$ cat config.mk
export PLATFORM = asap7
export DESIGN_NAME = nrisc_ula_result_stage_flat
export DESIGN_NICKNAME = d
export VERILOG_FILES = /design/src/rtl/nrisc_pkg.sv /design/src/rtl/nrisc_ula_result_stage_if.sv /design/src/rtl/nrisc_result_fifo.sv /design/src/rtl/nrisc_ula_result_stage.sv /design/src/flat_wrapper.sv
export SDC_FILE = /design/constraint.sdc
export NUM_CORES = 1
export LEC_CHECK = 0
export ABC_CLOCK_PERIOD_IN_PS = 210
export BUFFER_PORTS_ARGS = -buffer_cell BUFx2_ASAP7_75t_R
export CELL_PAD_IN_SITES_DETAIL_PLACEMENT = 2
export CELL_PAD_IN_SITES_GLOBAL_PLACEMENT = 2
export CORE_UTILIZATION = 25
export CORNER = BC
export CTS_BUF_LIST = BUFx8_ASAP7_75t_R BUFx16f_ASAP7_75t_R
export DETAILED_ROUTE_END_ITERATION = 12
export PLACE_DENSITY_LB_ADDON = 0.1
export SYNTH_ARGS = -nofsm -noshare
export SYNTH_HDL_FRONTEND = slang
export SYNTH_SLANG_ARGS = --single-unit
$ cat constraint.sdc
# times in ps, capacitances in fF
create_clock -name clk -period 210 [get_ports clk]
set_clock_uncertainty 15 [all_clocks]
set_input_delay 31.5 -clock clk [delete_from_list [all_inputs] [get_ports clk]]
set_output_delay 31.5 -clock clk [all_outputs]
set_load 0.5 [all_outputs]
$ cat src/rtl/nrisc_pkg.sv
// nrisc_pkg
// Shared definitions for the NRISC execute-to-writeback path.
//   TAM, RADDR    : ULA data width and register-file address width
//   FLAG_*        : bit positions inside the 3-bit ULA flag vector {F2, Z, C}
//   br_cond_e     : branch condition encodings COND_AL..COND_NV
//   wb_entry_t    : one buffered register-file write {addr, data}
//   eval_cond()   : evaluates a branch condition against a flag vector
package nrisc_pkg;

  localparam int TAM   = 16;
  localparam int RADDR = 4;

  localparam int FLAG_C  = 0;
  localparam int FLAG_Z  = 1;
  localparam int FLAG_F2 = 2;

  typedef enum logic [2:0] {
    COND_AL  = 3'b000,
    COND_Z   = 3'b001,
    COND_NZ  = 3'b010,
    COND_C   = 3'b011,
    COND_NC  = 3'b100,
    COND_F2  = 3'b101,
    COND_NF2 = 3'b110,
    COND_NV  = 3'b111
  } br_cond_e;

  typedef struct packed {
    logic [RADDR-1:0] addr;
    logic [TAM-1:0]   data;
  } wb_entry_t;

  // COND_NV falls into the default arm and is never taken.
  function automatic logic eval_cond(input logic [2:0] cond, input logic [2:0] f);
    logic r;
    r = 1'b0;
    case (br_cond_e'(cond))
      COND_AL:  r = 1'b1;
      COND_Z:   r = f[FLAG_Z];
      COND_NZ:  r = ~f[FLAG_Z];
      COND_C:   r = f[FLAG_C];
      COND_NC:  r = ~f[FLAG_C];
      COND_F2:  r = f[FLAG_F2];
      COND_NF2: r = ~f[FLAG_F2];
      default:  r = 1'b0;
    endcase
    return r;
  endfunction

endpackage

$ cat src/rtl/nrisc_ula_result_stage_if.sv
// nrisc_ula_result_stage_if
// Bundles the ULA-side input handshake and the register-file write-back
// handshake of the result stage.
//   in_valid/in_ready, ula_out, ula_flags, in_dest, in_wr_en, in_flag_we : ULA side
//   wb_valid/wb_ready, wb_data, wb_addr                                  : register-file side
// Modports:
//   slave  : the result stage (consumes ULA results, produces write-backs)
//   master : the surrounding pipeline (ULA producer and register-file consumer)
interface nrisc_ula_result_stage_if;
  import nrisc_pkg::*;

  logic             in_valid;
  logic             in_ready;
  logic [TAM-1:0]   ula_out;
  logic [2:0]       ula_flags;
  logic [RADDR-1:0] in_dest;
  logic             in_wr_en;
  logic             in_flag_we;

  logic             wb_valid;
  logic             wb_ready;
  logic [TAM-1:0]   wb_data;
  logic [RADDR-1:0] wb_addr;

  modport slave (
    input  in_valid, ula_out, ula_flags, in_dest, in_wr_en, in_flag_we, wb_ready,
    output in_ready, wb_valid, wb_data, wb_addr
  );

  modport master (
    output in_valid, ula_out, ula_flags, in_dest, in_wr_en, in_flag_we, wb_ready,
    input  in_ready, wb_valid, wb_data, wb_addr
  );

endinterface

$ cat src/rtl/nrisc_result_fifo.sv
// nrisc_result_fifo
// DEPTH-entry FIFO of pending register-file writes.
// Parameters: DEPTH (power of two, >= 2)
// Ports:
//   clk, rst    : clock, synchronous active-high reset (empties FIFO, clears storage)
//   push        : write push_entry at the tail (ignored when full)
//   push_entry  : {addr, data} to store
//   pop         : drop the head entry (ignored when empty)
//   head_entry  : current head, read combinationally from storage
//   full, empty : occupancy flags derived from the registered count
module nrisc_result_fifo
  import nrisc_pkg::*;
#(
  parameter int DEPTH = 2
) (
  input  logic      clk,
  input  logic      rst,
  input  logic      push,
  input  wb_entry_t push_entry,
  input  logic      pop,
  output wb_entry_t head_entry,
  output logic      full,
  output logic      empty
);

  localparam int PTR_W = $clog2(DEPTH);
  localparam int CNT_W = PTR_W + 1;

  wb_entry_t        mem [DEPTH];
  logic [PTR_W-1:0] wr_ptr;
  logic [PTR_W-1:0] rd_ptr;
  logic [CNT_W-1:0] count;
  logic             push_ok;
  logic             pop_ok;

  assign full       = (count == CNT_W'(DEPTH));
  assign empty      = (count == '0);
  assign head_entry = mem[rd_ptr];
  assign push_ok    = push & ~full;
  assign pop_ok     = pop & ~empty;

  // Storage is cleared on reset so the head reads as zero until the first write.
  // Pointers wrap naturally because DEPTH is a power of two.
  always_ff @(posedge clk) begin
    if (rst) begin
      wr_ptr <= '0;
      rd_ptr <= '0;
      count  <= '0;
      for (int i = 0; i < DEPTH; i++) begin
        mem[i] <= '0;
      end
    end else begin
      if (push_ok) begin
        mem[wr_ptr] <= push_entry;
        wr_ptr      <= wr_ptr + PTR_W'(1);
      end
      if (pop_ok) begin
        rd_ptr <= rd_ptr + PTR_W'(1);
      end
      case ({push_ok, pop_ok})
        2'b10:   count <= count + CNT_W'(1);
        2'b01:   count <= count - CNT_W'(1);
        default: count <= count;
      endcase
    end
  end

endmodule

$ cat src/rtl/nrisc_ula_result_stage.sv
// nrisc_ula_result_stage
// Execute-to-writeback stage behind the NRISC ULA. Accepted results that write the
// register file are buffered in nrisc_result_fifo; results that update flags load
// the architectural flag register; branch queries are answered one cycle later.
// Parameters: DEPTH (result FIFO depth, power of two, >= 2). Data/address widths
//   come from nrisc_pkg (TAM, RADDR) so the interface and the stage always agree.
// Ports:
//   clk, rst          : clock, synchronous active-high reset
//   bus (slave)       : ULA input handshake and register-file write-back handshake
//   flags_q           : architectural flag register {F2, Z, C}
//   br_req, br_cond   : branch condition query
//   br_valid, br_taken: registered answer, valid the cycle after br_req
// Build option: NRISC_FLAG_FWD_EN forwards the incoming ula_flags to a branch
//   evaluated in the same cycle as a flag-setting result; without it the branch
//   sees the flag register value from before that result.
module nrisc_ula_result_stage
  import nrisc_pkg::*;
#(
  parameter int DEPTH = 2
) (
  input  logic                       clk,
  input  logic                       rst,
  nrisc_ula_result_stage_if.slave    bus,
  output logic [2:0]                 flags_q,
  input  logic                       br_req,
  input  logic [2:0]                 br_cond,
  output logic                       br_valid,
  output logic                       br_taken
);

  logic      accept;
  logic      push;
  logic      pop;
  logic      fifo_full;
  logic      fifo_empty;
  wb_entry_t push_entry;
  wb_entry_t head_entry;
  logic [2:0] flags_eval;

  // in_ready depends only on the registered count, never on wb_ready, so a full
  // FIFO does not let a result slip through even if the head is leaving.
  assign bus.in_ready = ~rst & ~fifo_full;
  assign accept       = bus.in_valid & bus.in_ready;
  assign push         = accept & bus.in_wr_en;
  assign pop          = bus.wb_valid & bus.wb_ready;
  assign push_entry   = '{addr: bus.in_dest, data: bus.ula_out};

  assign bus.wb_valid = ~fifo_empty;
  assign bus.wb_data  = head_entry.data;
  assign bus.wb_addr  = head_entry.addr;

  nrisc_result_fifo #(
    .DEPTH(DEPTH)
  ) u_fifo (
    .clk        (clk),
    .rst        (rst),
    .push       (push),
    .push_entry (push_entry),
    .pop        (pop),
    .head_entry (head_entry),
    .full       (fifo_full),
    .empty      (fifo_empty)
  );

  // Flag register only moves on an accepted flag-setting instruction.
  always_ff @(posedge clk) begin
    if (rst) begin
      flags_q <= 3'b000;
    end else if (accept && bus.in_flag_we) begin
      flags_q <= bus.ula_flags;
    end
  end

`ifdef NRISC_FLAG_FWD_EN
  assign flags_eval = (accept && bus.in_flag_we) ? bus.ula_flags : flags_q;
`else
  assign flags_eval = flags_q;
`endif

  // br_taken is forced low whenever no query was made.
  always_ff @(posedge clk) begin
    if (rst) begin
      br_valid <= 1'b0;
      br_taken <= 1'b0;
    end else begin
      br_valid <= br_req;
      br_taken <= br_req & eval_cond(br_cond, flags_eval);
    end
  end

endmodule

$ cat src/flat_wrapper.sv
// flat-port wrapper written by rule: the top's interface ports become plain ports
module nrisc_ula_result_stage_flat import nrisc_pkg::*;
#(
  parameter int DEPTH = 2
)
  (clk, rst, flags_q, br_req, br_cond, br_valid, br_taken, bus_in_valid, bus_ula_out, bus_ula_flags, bus_in_dest, bus_in_wr_en, bus_in_flag_we, bus_wb_ready, bus_in_ready, bus_wb_valid, bus_wb_data, bus_wb_addr);
  nrisc_ula_result_stage_if bus_i ();
  input  logic clk;
  input  logic rst;
  output logic [2:0] flags_q;
  input  logic br_req;
  input  logic [2:0] br_cond;
  output logic br_valid;
  output logic br_taken;
  input wire logic [$bits(bus_i.in_valid)-1:0] bus_in_valid;
  input wire logic [$bits(bus_i.ula_out)-1:0] bus_ula_out;
  input wire logic [$bits(bus_i.ula_flags)-1:0] bus_ula_flags;
  input wire logic [$bits(bus_i.in_dest)-1:0] bus_in_dest;
  input wire logic [$bits(bus_i.in_wr_en)-1:0] bus_in_wr_en;
  input wire logic [$bits(bus_i.in_flag_we)-1:0] bus_in_flag_we;
  input wire logic [$bits(bus_i.wb_ready)-1:0] bus_wb_ready;
  output wire logic [$bits(bus_i.in_ready)-1:0] bus_in_ready;
  output wire logic [$bits(bus_i.wb_valid)-1:0] bus_wb_valid;
  output wire logic [$bits(bus_i.wb_data)-1:0] bus_wb_data;
  output wire logic [$bits(bus_i.wb_addr)-1:0] bus_wb_addr;
  assign bus_i.in_valid = bus_in_valid;
  assign bus_i.ula_out = bus_ula_out;
  assign bus_i.ula_flags = bus_ula_flags;
  assign bus_i.in_dest = bus_in_dest;
  assign bus_i.in_wr_en = bus_in_wr_en;
  assign bus_i.in_flag_we = bus_in_flag_we;
  assign bus_i.wb_ready = bus_wb_ready;
  assign bus_in_ready = bus_i.in_ready;
  assign bus_wb_valid = bus_i.wb_valid;
  assign bus_wb_data = bus_i.wb_data;
  assign bus_wb_addr = bus_i.wb_addr;
  nrisc_ula_result_stage #(.DEPTH(DEPTH)) u_core (.clk(clk), .rst(rst), .bus(bus_i), .flags_q(flags_q), .br_req(br_req), .br_cond(br_cond), .br_valid(br_valid), .br_taken(br_taken));
endmodule
==> results of run 1 <==
[critical path, delay by kind of cell, from the launching register on]
family / cells / cell delay [ps]
AOI/OAI and AO/OA: 1 / 17
buffers and inverters: 2 / 40
DFF: 1 / 38
and+or+nand+nor: 1 / 15
[area by class of cell]
| class | count | area [um2] |
|---|---|---|
| clock buffer | 5 | 0.875 |
| clock inverter | 2 | 0.0875 |
| fill | 858 | 98.5 |
| inverter | 31 | 1.37 |
| multi-input combinational | 202 | 18.5 |
| sequential | 50 | 14.6 |
| tap | 88 | 2.57 |
| timing repair buffer | 75 | 5.85 |
[worst paths after layout]
kind | from | end | slack (ps) | depth (start not counted)
max reg2reg | u_core.u_fifo.count[1]$_SDFFE_PP0P_ | u_core.u_fifo.mem[0][12]$_SDFFCE_PN0P_ | 27 | 5
min reg2reg | u_core.u_fifo.mem[1][1]$_SDFFCE_PN0P_ | u_core.u_fifo.mem[1][1]$_SDFFCE_PN0P_ | 33 | 2
max | register | bus_wb_data[8] | 8 | 4
min | bus_ula_out[6] | u_core.u_fifo.mem[1][6]$_SDFFCE_PN0P_ | 0.4 | 3
[layout by cell type, fill, tap and decap left out, drive strengths merged]
cell type and count:
NOR2 42, AO211 1, OR2 1, BUF 80, AO221 2, AOI211 1, OA211 5, AOI21 2
AND2 4, INV 33, OR3 3, AND3 45, OA21 22, NAND2 31, AO21 43, DFFHQN 50
[cells by family (layout without fill, tap and decap cells)]
| logic type | Yosys count | in the layout |
|---|---|---|
| and+or+nand+nor | 126 | 126 |
| DFF | 50 | 50 |
| buffers and inverters | 54 | 113 |
| AOI/OAI and AO/OA | 76 | 76 |
[flip-flops by register name (all words and copies together), names as in the netlist, named ones only]
signal and cells:
u_core.br_taken 1, u_core.br_valid 1, u_core.flags_q 3, u_core.u_fifo.count 2, u_core.u_fifo.mem 40, u_core.u_fifo.rd_ptr 1
u_core.u_fifo.wr_ptr 1
[power breakdown]
part | total, uW | leakage, uW | internal (uW) | switching [uW]
Combinational | 143 | 0.0184 | 77.9 | 65.4
Sequential | 391 | 0.00819 | 379 | 11.5
Clock | 228 | 0.000794 | 111 | 118
[per-layer routing]
metal,up-vias,track usage,wire [um]
M1,1115,-,-
M2,1420,0.113,348
M3,98,0.111,395
M4,35,0.0198,57
M5,0,0.0175,31
M6,0,0,0
M7,-,0,0
[through the flow]
| step | setup slack (ps) | area (um2) | hold slack [ps] |
|---|---|---|---|
| after global placement | 25.3 | 42.5 | 31.9 |
| after floorplan | 27.9 | 36.2 | 19.5 |
| after detailed placement | 22.0 | 42.5 | 32.2 |
| after CTS | 7.17 | 43.9 | 0.0971 |
| after global routing | 3.14 | 43.9 | 0.00462 |
| final | 8.12 | 43.9 | 0.392 |
==> results.yml, run 1 <==
global_route:
  grtUsageTotal: 0.0540
  grt_pass1_vias: 2774
  globalRoute.totalOverflow: 0
  first_pass_grt_wire_length_um: 1340
  maximum_number_of_pins_on_one_net_before_global_route_repair: 43
detailed_routing:
  first_iter_violations: 19
  route.vias.total: 2668
  remaining_drc_errors: 0
  via_per_inst: 5.89
  detail_route.first_pass.iterations: 2
  final_antenna_net_count: 0
  totalWireLength_um: 831
  avgRoutedWirePerCell_um: 1.83
yosys:
  synthesis.area_per_instance_um2: 0.118
  yosysSeqAreaShare: 0.402
  ys_top_cells_by_area: "DFFHQNx1 (40%), AND3x1 (11%), AO21x1 (10%), NOR2x1 (10%), NAND2x1 (7.5%)"
  post_synth_fa_ha_maj_area_fraction: 0
  synthSimpleGateAreaFrac: 0.304
  synth_seq_cells: 50
  post_synthesis_share_of_cell_area_spent_on_xor_and_xnor_gates: 0
  fraction_of_registers_with_async_set_or_reset_after_synthesis: 0
  synth_largest_area_cell: "DFFHQNx1"
  ys_types: 18
  synth_area_um2: 36.2
  synthesis.yosys.warnings: 1
  synth_top_area_frac: 0.402
  most_repeated_cell_in_the_gate_level_netlist_after_synthesis: "DFFHQNx1"
  synth_nets: 339
  compound_cell_area_share_of_the_yosys_netlist: 0.208
  largest_family_of_logic_cells_by_synthesized_area: "simple AND/OR/NAND/NOR gates"
  ys.flop_type: "DFFHQNx1"
  gate_count_of_the_mapped_netlist: 306
  post_synth_top_cells: "DFFHQNx1 (50), AND3x1 (45), AO21x1 (43)"
floorplan:
  core_um2: 142
  floorplan.initialDensity: 0.255
  rows: 44
  floorplan.die_area_um2: 197
  dieWidth_um: 14.0
  floorplan.die.height_um: 14.0
  io_pins: 60
cells_and_area:
  antenna-diode-count: 0
  nets: 398
  drive_above_1_share: 0.312
  finalNonFillerCells: 453
  area.growth.synth_to_final_pct: 21.0
  finish.utilization: 0.308
clock_network:
  clock_sinks: 50
  cts_hold_buffers: 6
  cts_post_setup_buffers_inserted: 0
  clk_transition_reported_paths_ps: 14
  clock_tree.htree_level_count: 2
  clock_latency_ps: 38
  cts-buffers-inserted: 5
  cts_resized: 0
  clock_tree.buffer_depth: 2
  clockRootBuffer: "BUFx8"
  cts_tree: "built"
timing:
  timing_max_transition_violations_final: 0
  totalNegativeSetupSlack_ps: 0
  maxClockFrequency_ghz: 4.95
  report.final.setup_viol: 0
  timing_worst_slew_pin_value_ps: 72.3
  min_period_ps: 202
  finalHoldViolCount: 0
  timing.final.crit_share: 0.961
  max-slew-margin-rel: 0.774
  grt_setup_unrepaired: "no"
worst_setup_path:
  worst_setup_path_end_kind: "output pin"
  crit_arrival_ps: 155
  critical_path_peak_fanout: 40
  timing.critical_path.from_type: "register"
  worst-setup-path-type: "reg -> out"
  critPathRequiredTime_ps: 164
  critical_path.max_stage_delay_ps: 38
  cpMaxStageDelayCell: "DFFHQNx1"
  cp_cell_sequence: "BUFx6f > NAND2x1 > OA21x2 > BUFx2"
pwr:
  irDropWorstVdd_mv: 3.99
  power-per-cell-area_nw_per_um2: 17400
  design_power_total_uw: 763
  power.static_leakage_uw: 0.0273
placement:
  dp_hpwl_um: 568
  placedCellCount: 440
  placement.io_buffers: 59
  place_congestion: 0.502
job:
  maxCapViolCount: 0
hold_path:
  hp-class: "in -> reg"
run_status:
  result_of_the_run: "finished clean"
Power figures use the tool's default switching activity.
==> run 2: changes to the inputs <==
--- a/config.mk
+++ b/config.mk
@@ -5,7 +5,7 @@
 export SDC_FILE = /design/constraint.sdc
 export NUM_CORES = 1
 export LEC_CHECK = 0
-export ABC_CLOCK_PERIOD_IN_PS = 210
+export ABC_CLOCK_PERIOD_IN_PS = 205
 export BUFFER_PORTS_ARGS = -buffer_cell BUFx2_ASAP7_75t_R
 export CELL_PAD_IN_SITES_DETAIL_PLACEMENT = 2
 export CELL_PAD_IN_SITES_GLOBAL_PLACEMENT = 2
==> constraint.sdc (replaced) <==
# times in ps, capacitances in fF
create_clock -name clk -period 205 [get_ports clk]
set_clock_uncertainty 15 [all_clocks]
set_input_delay 30.75 -clock clk [delete_from_list [all_inputs] [get_ports clk]]
set_output_delay 30.75 -clock clk [all_outputs]
set_load 0.5 [all_outputs]
==> results.yml, run 2 (synthesized netlist as in run 1, its figures left out) <==
worst_setup_path:
  crit_family: "buffers and inverters"
  critPathRequiredTime_ps: 159
  critical_path.max_stage_delay_ps: 38
  worst-setup-path-type: "reg -> out"
  path_depth: 4
  cp_cell_sequence: "BUFx10 > NAND2x1 > OA21x2 > BUFx2"
  regToRegSetupSlack_ps: 25
  critical_path.endpoint: "bus_wb_addr[3]"
  crit_path_buffers_inverters: 2
  rr_worst_depth: 5
  worst_setup_path_end_kind: "output pin"
  cpMaxStageDelayCell: "DFFHQNx1"
  r2r-end: "u_core.u_fifo.mem[0][8]$_SDFFCE_PN0P_"
  critical_path_peak_fanout: 40
  rr_startpoint: "u_core.u_fifo.count[1]$_SDFFE_PP0P_"
  timing.critical_path.from_type: "register"
  crit_arrival_ps: 153
timing:
  grt_setup_unrepaired: "yes"
  post-route-worst-setup-slack_ps: 5.79
  maxClockFrequency_ghz: 5.02
  timing_worst_slew_pin_value_ps: 109
  timing.final.crit_share: 0.972
  finalHoldViolCount: 0
  max-slew-margin-rel: 0.659
  report.final.setup_viol: 0
  min_period_ps: 199
  totalNegativeSetupSlack_ps: 0
  timing_max_transition_violations_final: 0
clock_network:
  cts_tree: "built"
  clock_tree.htree_level_count: 2
  cts-buffers-inserted: 5
  clock_tree.buffer_depth: 2
  clock_latency_ps: 37
  clock_sinks: 50
  cts_post_setup_buffers_inserted: 0
  clockRootBuffer: "BUFx8"
  clk_transition_reported_paths_ps: 15
global_route:
  grtUsageTotal: 0.0535
  maximum_number_of_pins_on_one_net_before_global_route_repair: 43
  first_pass_grt_wire_length_um: 1340
  globalRoute.totalOverflow: 0
  grt_pass1_vias: 2856
detailed_routing:
  final_antenna_net_count: 0
  route.vias.total: 2700
  m2_layer_wirelength_in_the_final_routing_um: 356
  avgRoutedWirePerCell_um: 1.78
  detail_route.first_pass.iterations: 2
  remaining_drc_errors: 0
  first_iter_violations: 20
  wl_m4_um: 52
  via_per_inst: 5.82
  routed_m3_length_um: 388
  dr.max_layer_used: "M5"
  totalWireLength_um: 827
floorplan:
  core_um2: 142
  dieWidth_um: 14.0
  rows: 44
  floorplan.initialDensity: 0.255
  io_pins: 60
  floorplan.die.height_um: 14.0
  floorplan.die_area_um2: 197
pwr:
  design_power_total_uw: 814
  irDropWorstVdd_mv: 4.42
  power.static_leakage_uw: 0.0282
  power-per-cell-area_nw_per_um2: 18100
hold_path:
  hp-class: "in -> reg"
cells_and_area:
  top_register: "u_core.u_fifo.mem"
  area.growth.synth_to_final_pct: 23.9
  largest_reg_flops: 40
  layout_common_cells: "BUFx2 (75), DFFHQNx1 (50), AND3x1 (45), AO21x1 (43), NOR2x1 (42)"
  nets: 408
  layout_commonest_cell: "BUFx2"
  biggestRegsByFlops: "u_core.u_fifo.mem x40, u_core.flags_q x3, u_core.u_fifo.count x2"
  antenna-diode-count: 0
  drive_above_1_share: 0.335
placement:
  placement.io_buffers: 59
  post-place-ws_ps: 19.4
  dp_hpwl_um: 556
  place_congestion: 0.503
job:
  maxCapViolCount: 0
run_status:
  result_of_the_run: "finished clean"
[run 2: power by group]
group | internal [uW] | leakage [uW] | switching (uW)
Combinational | 83.8 | 0.0191 | 68.7
Clock | 136 | 0.000962 | 125
Sequential | 389 | 0.00819 | 11.7
Total | 608 | 0.0282 | 206
[run 2: per-layer routing]
| metal | vias up | global-route usage |
|---|---|---|
| M1 | 1136 | - |
| M2 | 1438 | 0.114 |
| M3 | 91 | 0.109 |
| M4 | 35 | 0.0202 |
| M5 | 0 | 0.0158 |
| M6 | 0 | 0 |
| M7 | - | 0 |
[run 2: final cells by class]
class                   instances  area (um2)
multi-input cells             202        18.5
inverters                      31        1.37
well taps                      88        2.57
repair buffers                 85        6.69
fillers                       849        97.5
flip-flops and latches         50        14.6
clock inverters                 2       0.102
clock buffers                   6        1.05
[run 2: what timing repair did]
action | CTS | global route
resized for setup | 0 | 2
hold endpoints to repair | 20 | 4
hold buffers | 13 | 3
setup endpoints to repair | 0 | 17
[run 2: worst min-delay path by stage]
| stage | slack [ps] | cells past startpoint | from | end |
|---|---|---|---|---|
| 3_5_place_dp | 31 | 2 | br_req | u_core.br_valid$_SDFF_PP0_ |
| 5_1_grt | 0.05 | 3 | bus_ula_out[15] | u_core.u_fifo.mem[0][15]$_SDFFCE_PN0P_ |
| 6_report | 1 | 3 | bus_ula_out[15] | u_core.u_fifo.mem[0][15]$_SDFFCE_PN0P_ |
| 3_3_place_gp | 31 | 2 | br_req | u_core.br_valid$_SDFF_PP0_ |
| 2_1_floorplan | 19 | 1 | br_req | u_core.br_valid$_SDFF_PP0_ |
| 4_1_cts | 0.07 | 3 | bus_ula_out[10] | u_core.u_fifo.mem[0][10]$_SDFFCE_PN0P_ |
[run 2: worst min-delay path, stage by stage]
cell and delay, ps:
BUFx2 12, AND3x1 11, AO21x1 12
[run 2: per-stage QoR]
stage | area [um2] | utilization | instances | hold WS (ps)
6_report | 44.9 | 0.315 | 464 | 1.04
5_1_grt | 44.9 | 0.315 | 464 | 0.0488
4_1_cts | 44.6 | 0.313 | 461 | 0.0723
3_5_place_dp | 42.5 | 0.299 | 440 | 31.3
3_3_place_gp | 42.5 | 0.299 | 440 | 31.3
2_1_floorplan | 36.2 | - | 306 | 18.7
==> run 3: changes to the inputs <==
--- a/config.mk
+++ b/config.mk
@@ -6,12 +6,12 @@
 export NUM_CORES = 1
 export LEC_CHECK = 0
 export ABC_CLOCK_PERIOD_IN_PS = 205
-export BUFFER_PORTS_ARGS = -buffer_cell BUFx2_ASAP7_75t_R
+export BUFFER_PORTS_ARGS = -buffer_cell BUFx3_ASAP7_75t_R
 export CELL_PAD_IN_SITES_DETAIL_PLACEMENT = 2
 export CELL_PAD_IN_SITES_GLOBAL_PLACEMENT = 2
 export CORE_UTILIZATION = 25
 export CORNER = BC
-export CTS_BUF_LIST = BUFx8_ASAP7_75t_R BUFx16f_ASAP7_75t_R
+export CTS_BUF_LIST = BUFx2_ASAP7_75t_R BUFx4_ASAP7_75t_R BUFx8_ASAP7_75t_R
 export DETAILED_ROUTE_END_ITERATION = 12
 export PLACE_DENSITY_LB_ADDON = 0.1
 export SYNTH_ARGS = -nofsm -noshare
==> results.yml, run 3 (synthesized netlist as in run 1, its figures left out) <==
cells_and_area:
  nets: 427
  antenna-diode-count: 0
  largest_reg_flops: 40
  top_register: "u_core.u_fifo.mem"
  biggestRegsByFlops: "u_core.u_fifo.mem x40, u_core.flags_q x3, u_core.u_fifo.count x2"
  drive_above_1_share: 0.371
  layout_commonest_cell: "BUFx3"
  finish.utilization: 0.328
  finalNonFillerCells: 482
  n_fill_cell: 874
  layout_common_cells: "BUFx3 (71), DFFHQNx1 (50), AND3x1 (45), AO21x1 (43), NOR2x1 (42)"
  area.growth.synth_to_final_pct: 29.0
job:
  maxCapViolCount: 0
floorplan:
  floorplan.die_area_um2: 197
  core_um2: 142
  floorplan.die.height_um: 14.0
  dieWidth_um: 14.0
  io_pins: 60
  floorplan.initialDensity: 0.255
  rows: 44
global_route:
  grtUsageTotal: 0.0576
  grt_pass1_vias: 2964
  first_pass_grt_wire_length_um: 1410
  maximum_number_of_pins_on_one_net_before_global_route_repair: 29
  globalRoute.totalOverflow: 0
timing:
  post-route-worst-setup-slack_ps: -2.22
  timing_max_transition_violations_final: 0
  max-slew-margin-rel: 0.744
  timing_worst_slew_pin_value_ps: 81.9
  timing.final.crit_share: 1.01
  finalHoldViolCount: 0
  report.final.setup_viol: 5
  grt_setup_unrepaired: "yes"
  min_period_ps: 207
  timing.hold.ws_ps: 2.13
  maxClockFrequency_ghz: 4.83
  totalNegativeSetupSlack_ps: -8.22
placement:
  post-place-ws_ps: 12.3
  placement.io_buffers: 59
  place_congestion: 0.496
  dp_hpwl_um: 594
  placedCellCount: 443
clock_network:
  clock_tree.htree_level_count: 2
  clock_sinks: 50
  clk_transition_reported_paths_ps: 22
  clock_tree.buffer_depth: 2
  cts_tree: "built"
  cts-buffers-inserted: 5
  clock_latency_ps: 45
  clockRootBuffer: "BUFx4"
worst_setup_path:
  rr_startpoint: "u_core.u_fifo.count[1]$_SDFFE_PP0P_"
  worst-setup-path-type: "reg -> out"
  worst_setup_path_end_kind: "output pin"
  cpMaxStageDelayCell: "DFFHQNx1"
  critical_path.max_stage_delay_ps: 43
  critical_path_peak_fanout: 28
  crit_family: "flip-flops"
  crit_path_buffers_inverters: 2
  r2r-end: "u_core.u_fifo.mem[1][8]$_SDFFCE_PN0P_"
  crit_arrival_ps: 161
  regToRegSetupSlack_ps: 16
  timing.critical_path.from_type: "register"
  rr_worst_depth: 5
  cp_cell_sequence: "BUFx10 > NAND2x1 > OA21x2 > BUFx3"
  critPathRequiredTime_ps: 159
detailed_routing:
  via_per_inst: 5.84
  route.vias.total: 2813
  detail_route.first_pass.iterations: 3
  first_iter_violations: 26
  remaining_drc_errors: 0
  final_antenna_net_count: 0
  avgRoutedWirePerCell_um: 1.83
  totalWireLength_um: 880
hold_path:
  hold-path-endpoint: "u_core.u_fifo.mem[0][8]$_SDFFCE_PN0P_"
  hp-class: "in -> reg"
  min_from: "bus_ula_out[8]"
  hold_path_depth: 4
run_status:
  violations_in_the_final_reports: "negative setup slack"
  result_of_the_run: "finished, violations left"
pwr:
  irDropWorstVdd_mv: 4.09
  power.static_leakage_uw: 0.0303
  power-per-cell-area_nw_per_um2: 16600
-- run 3: repair_timing --
action,CTS,global route
endpoints found under the setup margin,14,21
setup buffers,0,2
resized for setup,6,0
hold buffers,29,1
endpoints found under the hold margin,48,1
-- run 3: how the worst max path moves through the flow --
stage	start	slack [ps]	endpoint	cells after the start
4_1_cts	register	-2	bus_wb_data[2]	4
3_5_place_dp	u_core.u_fifo.count[1]$_SDFFE_PP0P_	12	u_core.u_fifo.mem[1][8]$_SDFFCE_PN0P_	5
3_3_place_gp	u_core.u_fifo.count[1]$_SDFFE_PP0P_	16	u_core.u_fifo.mem[1][8]$_SDFFCE_PN0P_	5
6_report	register	-2	bus_wb_data[7]	4
5_1_grt	register	-10	bus_wb_data[7]	4
2_1_floorplan	u_core.u_fifo.count[1]$_SDFFE_PP0P_	23	u_core.u_fifo.mem[1][0]$_SDFFCE_PN0P_	5
-- run 3: through the flow --
stage	total power, uW	instance area, um2
after floorplan	509	36.2
after CTS	787	46.5
after global placement	573	43.5
after detailed placement	574	43.5
after global routing	805	46.8
final	778	46.8
-- run 3: worst register-to-register path, delay by kind of cell (launching register included) --
family | cells | stage delay [ps]
AO/OA/AOI/OAI | 2 | 47
buffers and inverters | 2 | 40
AND/OR/NAND/NOR | 1 | 30
flip-flops | 1 | 50
-- run 3: report_power, final --
group | leakage [uW] | switching (uW) | internal, uW | total (uW)
registers | 0.00819 | 13.1 | 386 | 399
clock network | 0.000582 | 123 | 83.6 | 207
logic | 0.0215 | 70.7 | 101 | 172
total | 0.0303 | 207 | 571 | 778
-- run 3: cell type report --
class,count,area (um2),share of cell area
Sequential cell,50,14.6,0.312
Timing Repair Buffer,104,8.89,0.190
Tap cell,88,2.57,0.0549
Clock buffer,6,0.685,0.0147
Clock inverter,1,0.0729,0.00156
Inverter,31,1.37,0.0293
Multi-Input combinational cell,202,18.6,0.398
-- run 3: routing by layer --
metal | track usage | up-vias | wire [um]
M7 | 0 | - | 0
M6 | 0 | 0 | 0
M5 | 0.0237 | 0 | 40
M4 | 0.0202 | 37 | 48
M3 | 0.116 | 102 | 423
M2 | 0.121 | 1501 | 368
M1 | - | 1173 | -
